[src/rtl/spi_slave_bytes.sv]
// spi_slave_bytes: byte-level SPI mode 0 slave (MSB first) for the MiST ARM link.
// The SPI pins are oversampled in the clk domain. Received bytes are handed to
// fabric logic, and reply bytes are shifted back out through a one-entry
// holding register.
module spi_slave_bytes #(
  parameter int         SYNC_STAGES = 2,
  parameter logic [7:0] IDLE_BYTE   = 8'hFF,
  parameter int         COUNT_BITS  = 8
) (
  input  logic                  clk,
  input  logic                  reset,
  input  logic                  spi_sck,
  input  logic                  spi_ss_n,
  input  logic                  spi_di,
  output logic                  spi_do,
  output logic                  spi_do_oe,
  output logic [7:0]            rx_data,
  output logic                  rx_valid,
  output logic                  rx_first,
  input  logic [7:0]            tx_data,
  input  logic                  tx_valid,
  output logic                  tx_ready,
  output logic                  selected,
  output logic [COUNT_BITS-1:0] byte_count,
  output logic                  underrun,
  output logic                  abort
);

  typedef enum logic [0:0] {ST_IDLE = 1'b0, ST_SHIFT = 1'b1} state_t;

  state_t                  state_r, next_state_s;
  logic [SYNC_STAGES-1:0]  sck_sync_r, ss_sync_r, di_sync_r;
  logic                    sck_d_r, ss_d_r;
  logic                    sck_s, ss_s, di_s;
  logic                    sck_rise_s, sck_fall_s, sel_on_s, sel_off_s;
  logic                    start_s, stop_s, load_tx_s, shift_tx_s, shift_rx_s;
  logic [2:0]              bit_cnt_r, bit_cnt_next_s;
  logic                    abort_s, byte_done_s;
  logic [6:0]              rx_shift_r, tx_shift_r;
  logic [7:0]              rx_byte_s, load_byte_s, hold_r;
  logic                    first_r;
  logic                    spi_do_r, spi_do_oe_r, rx_valid_r, rx_first_r;
  logic                    tx_ready_r, selected_r, underrun_r, abort_r;
  logic [7:0]              rx_data_r;
  logic [COUNT_BITS-1:0]   byte_count_r;

  assign sck_s      = sck_sync_r[SYNC_STAGES-1];
  assign ss_s       = ss_sync_r[SYNC_STAGES-1];
  assign di_s       = di_sync_r[SYNC_STAGES-1];
  assign sck_rise_s = sck_s & ~sck_d_r;
  assign sck_fall_s = ~sck_s & sck_d_r;
  assign sel_on_s   = ~ss_s & ss_d_r;
  assign sel_off_s  = ss_s & ~ss_d_r;

  // An empty holding register at a reload means the idle byte goes out.
  assign load_byte_s    = tx_ready_r ? IDLE_BYTE : hold_r;
  assign rx_byte_s      = {rx_shift_r, di_s};
  assign bit_cnt_next_s = shift_rx_s ? (bit_cnt_r + 3'd1) : bit_cnt_r;
  assign byte_done_s    = shift_rx_s && (bit_cnt_r == 3'd7);
  // A deselect that lands on the eighth rising edge completes the byte cleanly.
  assign abort_s        = stop_s && (bit_cnt_next_s != 3'd0);

  // Synchronise the three SPI pins through matched chains and keep one extra copy for edge detection.
  always_ff @(posedge clk or posedge reset) begin
    if (reset) begin
      sck_sync_r <= {SYNC_STAGES{1'b0}};
      ss_sync_r  <= {SYNC_STAGES{1'b1}};
      di_sync_r  <= {SYNC_STAGES{1'b0}};
      sck_d_r    <= 1'b0;
      ss_d_r     <= 1'b1;
    end else begin
      sck_sync_r <= {sck_sync_r[SYNC_STAGES-2:0], spi_sck};
      ss_sync_r  <= {ss_sync_r[SYNC_STAGES-2:0], spi_ss_n};
      di_sync_r  <= {di_sync_r[SYNC_STAGES-2:0], spi_di};
      sck_d_r    <= sck_s;
      ss_d_r     <= ss_s;
    end
  end

  // Hold the transfer state.
  always_ff @(posedge clk or posedge reset) begin
    if (reset) begin
      state_r <= ST_IDLE;
    end else begin
      state_r <= next_state_s;
    end
  end

  // Decode select and SCK edges into the datapath actions for this cycle.
  always_comb begin
    next_state_s = state_r;
    start_s      = 1'b0;
    stop_s       = 1'b0;
    load_tx_s    = 1'b0;
    shift_tx_s   = 1'b0;
    shift_rx_s   = 1'b0;
    case (state_r)
      ST_IDLE: begin
        if (sel_on_s) begin
          next_state_s = ST_SHIFT;
          start_s      = 1'b1;
          load_tx_s    = 1'b1;
        end else begin
          next_state_s = ST_IDLE;
        end
      end
      ST_SHIFT: begin
        if (sck_rise_s) begin
          shift_rx_s = 1'b1;
        end else begin
          shift_rx_s = 1'b0;
        end
        if (sel_off_s) begin
          next_state_s = ST_IDLE;
          stop_s       = 1'b1;
        end else if (sck_fall_s) begin
          if (bit_cnt_r != 3'd0) begin
            shift_tx_s = 1'b1;
          end else begin
            load_tx_s  = 1'b1;
          end
        end else begin
          next_state_s = ST_SHIFT;
        end
      end
      default: begin
        next_state_s = ST_IDLE;
      end
    endcase
  end

  // Datapath: shifters, holding register, byte counting and the registered outputs.
  always_ff @(posedge clk or posedge reset) begin
    if (reset) begin
      spi_do_r     <= 1'b1;
      spi_do_oe_r  <= 1'b0;
      rx_data_r    <= 8'h00;
      rx_valid_r   <= 1'b0;
      rx_first_r   <= 1'b0;
      tx_ready_r   <= 1'b1;
      selected_r   <= 1'b0;
      byte_count_r <= {COUNT_BITS{1'b0}};
      underrun_r   <= 1'b0;
      abort_r      <= 1'b0;
      hold_r       <= 8'h00;
      rx_shift_r   <= 7'h00;
      tx_shift_r   <= 7'h00;
      bit_cnt_r    <= 3'd0;
      first_r      <= 1'b0;
    end else begin
      rx_valid_r <= 1'b0;
      rx_first_r <= 1'b0;
      underrun_r <= 1'b0;
      abort_r    <= 1'b0;

      if (start_s) begin
        selected_r   <= 1'b1;
        spi_do_oe_r  <= 1'b1;
        byte_count_r <= {COUNT_BITS{1'b0}};
        bit_cnt_r    <= 3'd0;
        first_r      <= 1'b1;
      end

      // Bit 7 goes straight to the pin; the shifter keeps the remaining seven.
      if (load_tx_s) begin
        spi_do_r   <= load_byte_s[7];
        tx_shift_r <= load_byte_s[6:0];
        if (tx_ready_r) begin
          underrun_r <= 1'b1;
        end else begin
          tx_ready_r <= 1'b1;
        end
      end else if (shift_tx_s) begin
        spi_do_r   <= tx_shift_r[6];
        tx_shift_r <= {tx_shift_r[5:0], 1'b0};
      end

      // Acceptance sees the pre-reload tx_ready, so a byte taken during a reload waits for the next boundary.
      if (tx_valid && tx_ready_r) begin
        hold_r     <= tx_data;
        tx_ready_r <= 1'b0;
      end

      if (shift_rx_s) begin
        rx_shift_r <= rx_byte_s[6:0];
        bit_cnt_r  <= bit_cnt_r + 3'd1;
        if (byte_done_s) begin
          rx_data_r  <= rx_byte_s;
          rx_valid_r <= 1'b1;
          rx_first_r <= first_r;
          first_r    <= 1'b0;
          if (byte_count_r != {COUNT_BITS{1'b1}}) begin
            byte_count_r <= byte_count_r + {{(COUNT_BITS-1){1'b0}}, 1'b1};
          end
        end
      end

      if (stop_s) begin
        selected_r  <= 1'b0;
        spi_do_oe_r <= 1'b0;
        spi_do_r    <= 1'b1;
        bit_cnt_r   <= 3'd0;
        rx_shift_r  <= 7'h00;
        abort_r     <= abort_s;
      end
    end
  end

  assign spi_do     = spi_do_r;
  assign spi_do_oe  = spi_do_oe_r;
  assign rx_data    = rx_data_r;
  assign rx_valid   = rx_valid_r;
  assign rx_first   = rx_first_r;
  assign tx_ready   = tx_ready_r;
  assign selected   = selected_r;
  assign byte_count = byte_count_r;
  assign underrun   = underrun_r;
  assign abort      = abort_r;

endmodule

[config.mk]
export PLATFORM = asap7
export DESIGN_NAME = spi_slave_bytes
export DESIGN_NICKNAME = d
export VERILOG_FILES = /design/src/rtl/spi_slave_bytes.sv
export SDC_FILE = /design/constraint.sdc
export NUM_CORES = 1
export LEC_CHECK = 0
export BUFFER_PORTS_ARGS = -buffer_cell BUFx2_ASAP7_75t_R
export CAP_MARGIN = 10
export CELL_PAD_IN_SITES_DETAIL_PLACEMENT = 0
export CELL_PAD_IN_SITES_GLOBAL_PLACEMENT = 2
export CORE_ASPECT_RATIO = 1.75
export CORE_MARGIN = 1
export CORE_UTILIZATION = 40
export CORNER = WC
export CTS_CLUSTER_DIAMETER = 15
export DETAILED_ROUTE_END_ITERATION = 7
export PLACE_DENSITY = 0.85
export SLEW_MARGIN = 40
export SYNTH_ARGS = -nofsm -noshare
export SYNTH_HDL_FRONTEND = slang
export SYNTH_SLANG_ARGS = --single-unit
[constraint.sdc]
# times in ps, capacitances in fF
create_clock -name clk -period 510 [get_ports clk]
set_clock_uncertainty 15 [all_clocks]
set_input_delay 102 -clock clk [delete_from_list [all_inputs] [get_ports clk]]
set_output_delay 102 -clock clk [all_outputs]
set_load 0.5 [all_outputs]
# Yosys cells after proc, flatten, opt, wreduce, memory -nomap -nowiden
# Index checks and enable logic that the tools add are counted.
[op_classes]
n_addsub = 2
multipliers = 0
n_div = 0
order_cmp = 0
n_eq_ne = 2
shift = 0
mux = 46
bitwise = 9
reduce_logical = 12
[op_table]
columns = ["operator", "count"]
rows = [
  ["$mux W8", 5],
  ["$mux W1", 31],
  ["$mux W7", 4],
  ["$mux W3", 4],
  ["$reduce_bool A3 Y1", 4],
  ["$add A8 B1 Y8 const B", 1],
  ["$ne A8 B8 Y1 const B", 1],
  ["$reduce_bool A2 Y1", 4],
  ["$not A1 Y1", 5],
  ["$and A1 B1 Y1", 4],
  ["$pmux W1 S2", 2],
  ["$add A3 B1 Y3 const B", 1],
  ["$eq A3 B3 Y1 const B", 1],
  ["$logic_and A1 B1 Y1", 3],
  ["$reduce_and A2 Y1", 1],
]
[totals]
reg_bits = 58
latch_bits = 0
mem_bits_rw = 0
romBits = 0
in_bits = 14
output_inout_bits = 24
word_cells = 91
n_memories = 0

# Logic depth before layout (Yosys ltp)
# Gate-level depths: netlist (run 1).
[logic_depth]
ltp_word = 8
depth_mapped = 7
mapped_depth_nobuf = 5

# Worst setup path before layout (run 1)
# Ideal clock, no wire load.
[synth_path]
path_type = "reg-to-reg"
from = "register byte_count_r[0] (netlist: byte_count[0])"
to = "register byte_count_r[4] (netlist: byte_count[4])"
setup_ps = 32.5
arrival_time_ps = 423.0
t_required_ps = 462.5
path_slack_ps = 39.6
stages_incl_launch_ff = 7
path_buffers = 1
period_less_slack_ps = 470.4
cell_sequence = "DFFASRHQNx1 OR4x1 OR3x1 OR4x2 NAND2x1 OA211x2 BUFx6f"
[synth_between]
elab_chain_len = 4
word_cells_on_any_way = 5
classes_between = "add/sub: 1; eq/ne: 1; mux: 3"
[synth_lines]
columns = ["element", "line_no", "text"]
rows = [
  ["start, declared", "45", "logic [COUNT_BITS-1:0] byte_count_r;"],
  ["start signal, assigned", "142", "byte_count_r <= {COUNT_BITS{1'b0}};"],
  ["start signal, assigned", "159", "byte_count_r <= {COUNT_BITS{1'b0}};"],
  ["start signal, assigned", "193", "byte_count_r <= byte_count_r + {{(COUNT_BITS-1){1'b0}}, 1'b1};"],
  ["$add A8 B1 Y8 or $ne A8 B8 Y1 (tied branches)", "193, 192", ""],
  ["$mux W8 *", "192", "if (byte_count_r != {COUNT_BITS{1'b1}}) begin"],
  ["$mux W8 *", "187", "if (byte_done_s) begin"],
  ["$mux W8 *", "184", "if (shift_rx_s) begin"],
]
# Mark *: on every way between the ends. The rest lies on a longest branch, timed or not.
# A chain may end at the register's enable or synchronous reset.

# Worst setup path after layout (run 1)
[layout_path]
from = "register ss_d_r"
to = "register tx_shift_r[6]"
[layout_between]
elab_chain_len = 5
word_cells_on_any_way = 10
classes_between = "mux: 6; bitwise: 3; reduce/logical: 1"
[layout_lines]
columns = ["element", "line_no", "text"]
rows = [
  ["start, declared", "33", "logic sck_d_r, ss_d_r;"],
  ["start signal, assigned", "76", "ss_d_r <= ss_s;"],
  ["$not A1 Y1", "53", "assign sel_off_s = ss_s & ~ss_d_r;"],
  ["$and A1 B1 Y1", "53", ""],
  ["$mux W1", "113", "if (sel_off_s) begin"],
  ["$pmux W1 S2 or $mux W1 (tied branches)", "97", "case (state_r)"],
  ["$mux W7 or $reduce_bool A2 Y1 (tied branches)", "n/a", ""],
  ["end signal, assigned", "167", "tx_shift_r <= load_byte_s[6:0];"],
  ["end signal, assigned", "175", "tx_shift_r <= {tx_shift_r[5:0], 1'b0};"],
  ["end, declared", "39", "logic [6:0] rx_shift_r, tx_shift_r;"],
]
# Parallel ways exist; a longest one is shown, timed or not.

==> results of run 1 <==
[registers in the layout, indices dropped and copies added, names as in the netlist, 2 cells and up]
signal,flops
byte_count,8
hold_r,8
rx_data,8
rx_shift_r,7
tx_shift_r,7
bit_cnt_r,3
di_sync_r,2
sck_sync_r,2
ss_sync_r,2
[per-stage QoR]
step | instance area, um2 | hold slack (ps)
after floorplan | 40.8 | 52.2
after global placement | 46.1 | 52.5
after detailed placement | 46.3 | 53.4
after CTS | 48.5 | 20.4
after global routing | 48.5 | 16.7
final | 48.5 | 23.7
[synthesized netlist by cell type (all sizes together)]
master	number	share of area
AND2	2	0.0046
AND3	11	0.026
AO21	17	0.039
AO33	1	0.0038
AOI21	12	0.037
AOI211	1	0.0046
AOI22	1	0.0038
AOI221	1	0.0053
BUF	13	0.029
DFFASRHQN	58	0.57
INV	37	0.042
NAND2	24	0.055
NOR2	14	0.032
OA21	20	0.053
OA211	2	0.0061
OA22	1	0.0038
OAI21	3	0.0091
OAI22	9	0.034
OR2	4	0.0099
OR3	7	0.016
OR4	4	0.011
TIEHI	1	0.0011
[cell families after synthesis]
group                  count (synthesis)  synth area share
AND/OR/NAND/NOR                       66             0.154
AO/OA/AOI/OAI                         68             0.200
flip-flops                            58             0.574
other                                  1           0.00114
buffers and inverters                 50            0.0708
[worst paths after layout]
check / from / end / slack [ps]
worst max-delay path: ss_d_r$_DFF_PP1_ / tx_shift_r[6]$_DFFE_PP0P_ / 52
worst max register to register: ss_d_r$_DFF_PP1_ / tx_shift_r[6]$_DFFE_PP0P_ / 52
max in group asynchronous: reset / byte_count[4]$_DFF_PP0_ / 307
worst min-delay path: spi_di / di_sync_r[0]$_DFF_PP0_ / 24
worst min register to register: sck_sync_r[0]$_DFF_PP0_ / sck_sync_r[1]$_DFF_PP0_ / 49
min in group asynchronous: reset / di_sync_r[0]$_DFF_PP0_ / 30
[per-layer routing]
| layer | vias up | GRT usage | share of wire |
|---|---|---|---|
| M1 | 951 | - | - |
| M2 | 1349 | 0.104 | 0.32 |
| M3 | 101 | 0.126 | 0.57 |
| M4 | 28 | 0.0279 | 0.079 |
| M5 | 0 | 0.0246 | 0.036 |
| M6 | 0 | 0 | 0 |
| M7 | - | 0 | 0 |
[cells in the final DEF, fill, tap and decap left out, types with 3 or more instances in the layout]
| master | instances |
|---|---|
| BUFx2 | 48 |
| AND3x1 | 10 |
| INVx1 | 36 |
| NOR2x1 | 14 |
| OAI22x1 | 9 |
| OR3x1 | 7 |
| AO21x1 | 17 |
| NAND2x1 | 24 |
| AOI21x1 | 12 |
| OA21x2 | 20 |
| BUFx8 | 4 |
| OR2x2 | 3 |
| DFFASRHQNx1 | 58 |
| BUFx4 | 9 |
| BUFx3 | 3 |
| OAI21x1 | 3 |
| TIEHIx1 | 58 |
[area by class of cell]
cell class,count,area (um2)
clock buffer,15,2.03
tap,94,2.74
multi-input combinational,134,13.5
tie,58,2.54
inverter,37,1.65
timing repair buffer,53,4.02
sequential,58,22.0
fill,522,44.7
[report_power, final]
group          internal [uW]  leakage (uW)  switching (uW)
clock                   58.0        0.0365            34.8
sequential               107         0.127            14.8
combinational           40.6         0.293            38.8
total                    206         0.456            88.5
==> out/qor.csv, run 1 <==
metric,value,unit
Area Growth Syn to Fin,26.7,%
"Slew Viols, Final",0,
number of diodes,0,
crit path cell chain,INVx1 -> AND3x1 -> AO21x1 -> BUFx3 -> NOR2x1 -> AO21x1,
Synth cell types,26,
arrival time at the worst endpoint,522,ps
DR WL M4,48,um
Critical-path top delay cell,DFFASRHQNx1,
Die H,14.9,um
H-tree depth,3,
DR pass1 iterations,4,
Core Area,93.2,um2
pre-CTS setup slack,54.9,ps
Crit. path cell count,6,
root buf cell,BUFx4,
Post-DRT Antenna Nets,0,
startpoint types,flop,
WL M2,193,um
#FFs+latches synth,58,
Initial DRC Count,34,
IO Pins,38,
hpwl dp,460,um
critical path's largest stage delay,118,ps
WL final,609,um
worst path bufs/invs,2,
fin util,0.520,
# rows,47,
power per cell area,6080,nW/um2
crit path max fanout,12,
gr usage total,0.0579,
Hold Path Cell Cnt,2,
Die ar.,140,um2
Mapped Area,38.3,um2
post-synthesis sequential area ratio,0.574,
Avg Vias per Cell,5.41,
Most common cell on crit path,AO21x1,
Remaining DRCs,0,
Post-CTS Setup Repair Bufs,0,
Worst-path clk slew,29,ps
IO buf count,37,
share of post-route cells with drive strength above 1,0.287,
Crit. End Element,flop,
Final Hold Viols,0,
Post-CTS Resized,0,
Sink Count,58,
max_slew headroom,0.417,
Tcrit/Tclk final,0.898,
total CTS buffers,9,
vias in the first global route,2384,
RSZ-0062 raised after global routing,no,
Total Power,295,uW
routability cong.,0.506,
Worst Slack Setup Final,51.8,ps
fin crit period,458,ps
status,finished clean,
Post-Syn Area per Cell,0.158,um2
Setup Crit Path Kind,flop to flop,
Synth warnings,1,
maxcap violations,0,
setup TNS,0,ps
worst vdd ir,1620,uV
grt ovf,0,
"Largest delay share family, worst path",flip-flops,
Min-Delay Path Class,primary input to flop,
nets,365,
Worst R2R Path Depth,6,
Mapped Cells,243,
worst skew pair latency,87,ps
fmax,2.18,GHz
measured slew at the worst slew-check pin,186,ps
non-filler cells in the finished layout,449,
via total after detailed routing,2429,
largest net degree at the start of global routing,33,
drt wl/cell,1.36,um
CTS max path bufs,2,
leakage,0.456,uW
Placed Cells incl. Taps,431,
chip width,9.40,um
final setup violation count,0,
first-pass GRT wire length,1.03,mm
critical path required time,574,ps
Initial Util,0.411,
CTS Hold Bufs,3,
TritonCTS clock tree,done,
Detail Route M3 WL,345,um
(Power assumes the default switching activity.)
==> run 2: changes to the inputs <==
ABC_AREA = 1   (was not set)
==> out/qor.csv, run 2 <==
metric,value,unit,change
WL M2,221,um,+15%
fin util,0.513,,-0.00770
most frequent cells in the layout,"DFFASRHQNx1 (58), TIEHIx1 (58), INVx1 (48)",,
Post-CTS Setup Repair Bufs,0,,unchanged
worst vdd ir,1380,uV,-15%
Post-DRT Antenna Nets,0,,unchanged
final setup violation count,0,,unchanged
simple-gate portion of the synthesized area,0.215,,+0.0606
"count leader, synth",DFFASRHQNx1,,
H-tree depth,3,,unchanged
worst skew pair latency,89,ps,+2 ps
Most common cell on crit path,NAND2x2,,
fin crit period,436,ps,-22.1 ps
routability cong.,0.500,,-1.3%
Worst-path clk slew,30,ps,about the same
measured slew at the worst slew-check pin,109,ps,-77.3 ps
Avg Vias per Cell,4.91,,-9.2%
hpwl dp,452,um,-1.8%
gr usage total,0.0528,,-0.00512
Sink Count,58,,unchanged
largest family of logic cells by synthesized area,simple AND/OR/NAND/NOR gates,,
xor/xnor share of the synthesized area,0.00766,,+0.00766
Final Hold Viols,0,,unchanged
worst hold slack,22.7,ps,-0.963 ps
Synth cell types,28,,+7.7%
Hold Path Cell Cnt,2,,unchanged
Detail Route M3 WL,316,um,-8.4%
maxcap violations,0,,unchanged
Tcrit/Tclk final,0.855,,-0.0434
CTS max path bufs,2,,unchanged
Core Area,101,um2,+8.9%
Mapped Cells,276,,+14%
WL final,594,um,-2.5%
arrival time at the worst endpoint,482,ps,-40 ps
"FFs w/ async S/R, synth",1.00,,unchanged
largest net degree at the start of global routing,52,,+58%
fmax,2.29,GHz,+5.1%
drt wl/cell,1.22,um,-9.9%
TritonCTS clock tree,done,,
Remaining DRCs,0,,unchanged
Post-synth top cells,"DFFASRHQNx1 (58), INVx1 (49), NOR2x1 (29), NAND2x1 (27), OAI21x1 (19)",,
Mapped Area,41.9,um2,+9.4%
top routing layer in use,M5,,
Crit. End Element,flop,,
adder-cell share of the synthesized area,0,,unchanged
worst path bufs/invs,2,,unchanged
Min-Delay Path Class,primary input to flop,,
status,finished clean,,
DR WL M4,32,um,-33%
Worst R2R Path Depth,6,,unchanged
max_slew headroom,0.659,,+0.242
Synth Flop Type,DFFASRHQNx1,,
startpoint types,flop,,
Compound-Gate Fraction of Synth Area,0.165,,-0.0342
Hold EP,di_sync_r[0]$_DFF_PP0_,,
Post-Syn Area per Cell,0.152,um2,-3.7%
Placed Cells incl. Taps,464,,+7.7%
crit path cell chain,INVx2 -> NAND2x2 -> NOR2x2 -> NAND2x2 -> BUFx2 -> AO21x2,,
"area leader, netlist",DFFASRHQNx1,,
number of diodes,0,,unchanged
nets,397,,+8.8%
DR pass1 iterations,3,,-1
"Largest delay share family, worst path",flip-flops,,
Synth warnings,1,,unchanged
Die ar.,151,um2,+7.7%
non-filler cells in the finished layout,486,,+8.2%
Critical-path top delay cell,DFFASRHQNx1,,
total CTS buffers,9,,unchanged
Post-Place Cell Area,49.4,um2,+6.7%
worst reg2reg path startpoint,bit_cnt_r[0]$_DFFE_PP0P_,,
#FFs+latches synth,58,,unchanged
reg-to-reg setup timing slack,74,ps,+22 ps
Initial Util,0.413,,+0.00194
Die H,15.5,um,+4.0%
post-synthesis sequential area ratio,0.525,,-0.0492
via total after detailed routing,2387,,-1.7%
synth top area cells,"DFFASRHQNx1 (53%), NOR2x1 (6.1%), NAND2x1 (5.6%), OAI21x1 (5.3%), INVx1 (5.1%)",,
share of post-route cells with drive strength above 1,0.289,,+0.00134
Reg-to-Reg End,rx_data[1]$_DFFE_PP0P_,,
"Slew Viols, Final",0,,unchanged
first-pass GRT wire length,1.03,mm,-0.29%
RSZ-0062 raised after global routing,no,,
power per cell area,5500,nW/um2,-9.6%
vias in the first global route,2357,,-1.1%
chip width,9.73,um,+3.6%
IO buf count,37,,unchanged
crit path max fanout,16,,+4
leakage,0.498,uW,+9.2%
Area Growth Syn to Fin,24.2,%,
Yosys top cell area share,0.525,,-0.0492
critical path required time,556,ps,-18 ps
Initial DRC Count,31,,-8.8%
setup TNS,0,ps,unchanged
IO Pins,38,,unchanged
root buf cell,BUFx4,,
Setup Crit Path Kind,flop to flop,,
Final Instance Area,52.0,um2,+7.2%
Worst Hold Launch,spi_di,,
grt ovf,0,,unchanged
# rows,49,,+4.3%
critical path's largest stage delay,124,ps,+5 ps
[run 2: per-stage QoR]
stage / total power [uW] / setup WS [ps]
global route: 298 / 58.6
floorplan: 192 / 26.2
detailed placement: 202 / 76.5
global placement: 201 / 86.5
CTS: 288 / 75.5
finish: 286 / 74.0
[run 2: per-layer routing]
layer,track usage,vias up
M7,0,-
M6,0,0
M5,0.0261,0
M4,0.0219,23
M3,0.111,65
M2,0.0993,1301
M1,-,998
[run 2: cell type report]
type,instances,area [um2]
Fill cell,574,49.4
Sequential cell,58,22.0
Multi-Input combinational cell,152,16.2
Timing Repair Buffer,48,3.91
Tap cell,98,2.86
Inverter,56,2.67
Tie cell,58,2.54
Clock buffer,13,1.60
Clock inverter,3,0.219
[run 2: report_power, final]
| part | internal, uW | switching (uW) | leakage [uW] | total, uW |
|---|---|---|---|---|
| sequential | 105 | 11.6 | 0.123 | 117 |
| combinational | 36.6 | 46.8 | 0.343 | 83.8 |
| clock | 47.3 | 38.1 | 0.0317 | 85.4 |
[run 2: cells by family after synthesis]
kind of cell | count (synthesis)
AO/OA/AOI/OAI | 62
AND/OR/NAND/NOR | 88
XOR/XNOR | 2
buffers and inverters | 65
flip-flops | 58
other | 1
[run 2: worst max-delay path by stage]
| stage | startpoint | endpoint | cells past startpoint |
|---|---|---|---|
| CTS | bit_cnt_r[0]$_DFFE_PP0P_ | rx_data[2]$_DFFE_PP0P_ | 6 |
| floorplan | reset | spi_do$_DFFE_PP1P_ | 1 |
| detailed placement | bit_cnt_r[0]$_DFFE_PP0P_ | rx_data[1]$_DFFE_PP0P_ | 6 |
| finish | bit_cnt_r[0]$_DFFE_PP0P_ | rx_data[1]$_DFFE_PP0P_ | 6 |
| global route | bit_cnt_r[0]$_DFFE_PP0P_ | rx_data[0]$_DFFE_PP0P_ | 6 |
| global placement | bit_cnt_r[0]$_DFFE_PP0P_ | rx_data[0]$_DFFE_PP0P_ | 6 |
[run 2: worst register-to-register path, delay by kind of cell (launching register included)]
kind	cells	stage delay, ps
buffers and inverters	2	111
DFF	1	124
and+or+nand+nor	3	104
AOI/OAI and AO/OA	1	56
[run 2: what timing repair did]
action | 4_1_cts | 5_1_grt
endpoints found under the hold margin | 3 | 5
hold buffers | 3 | 1
resized for setup | 0 | 0
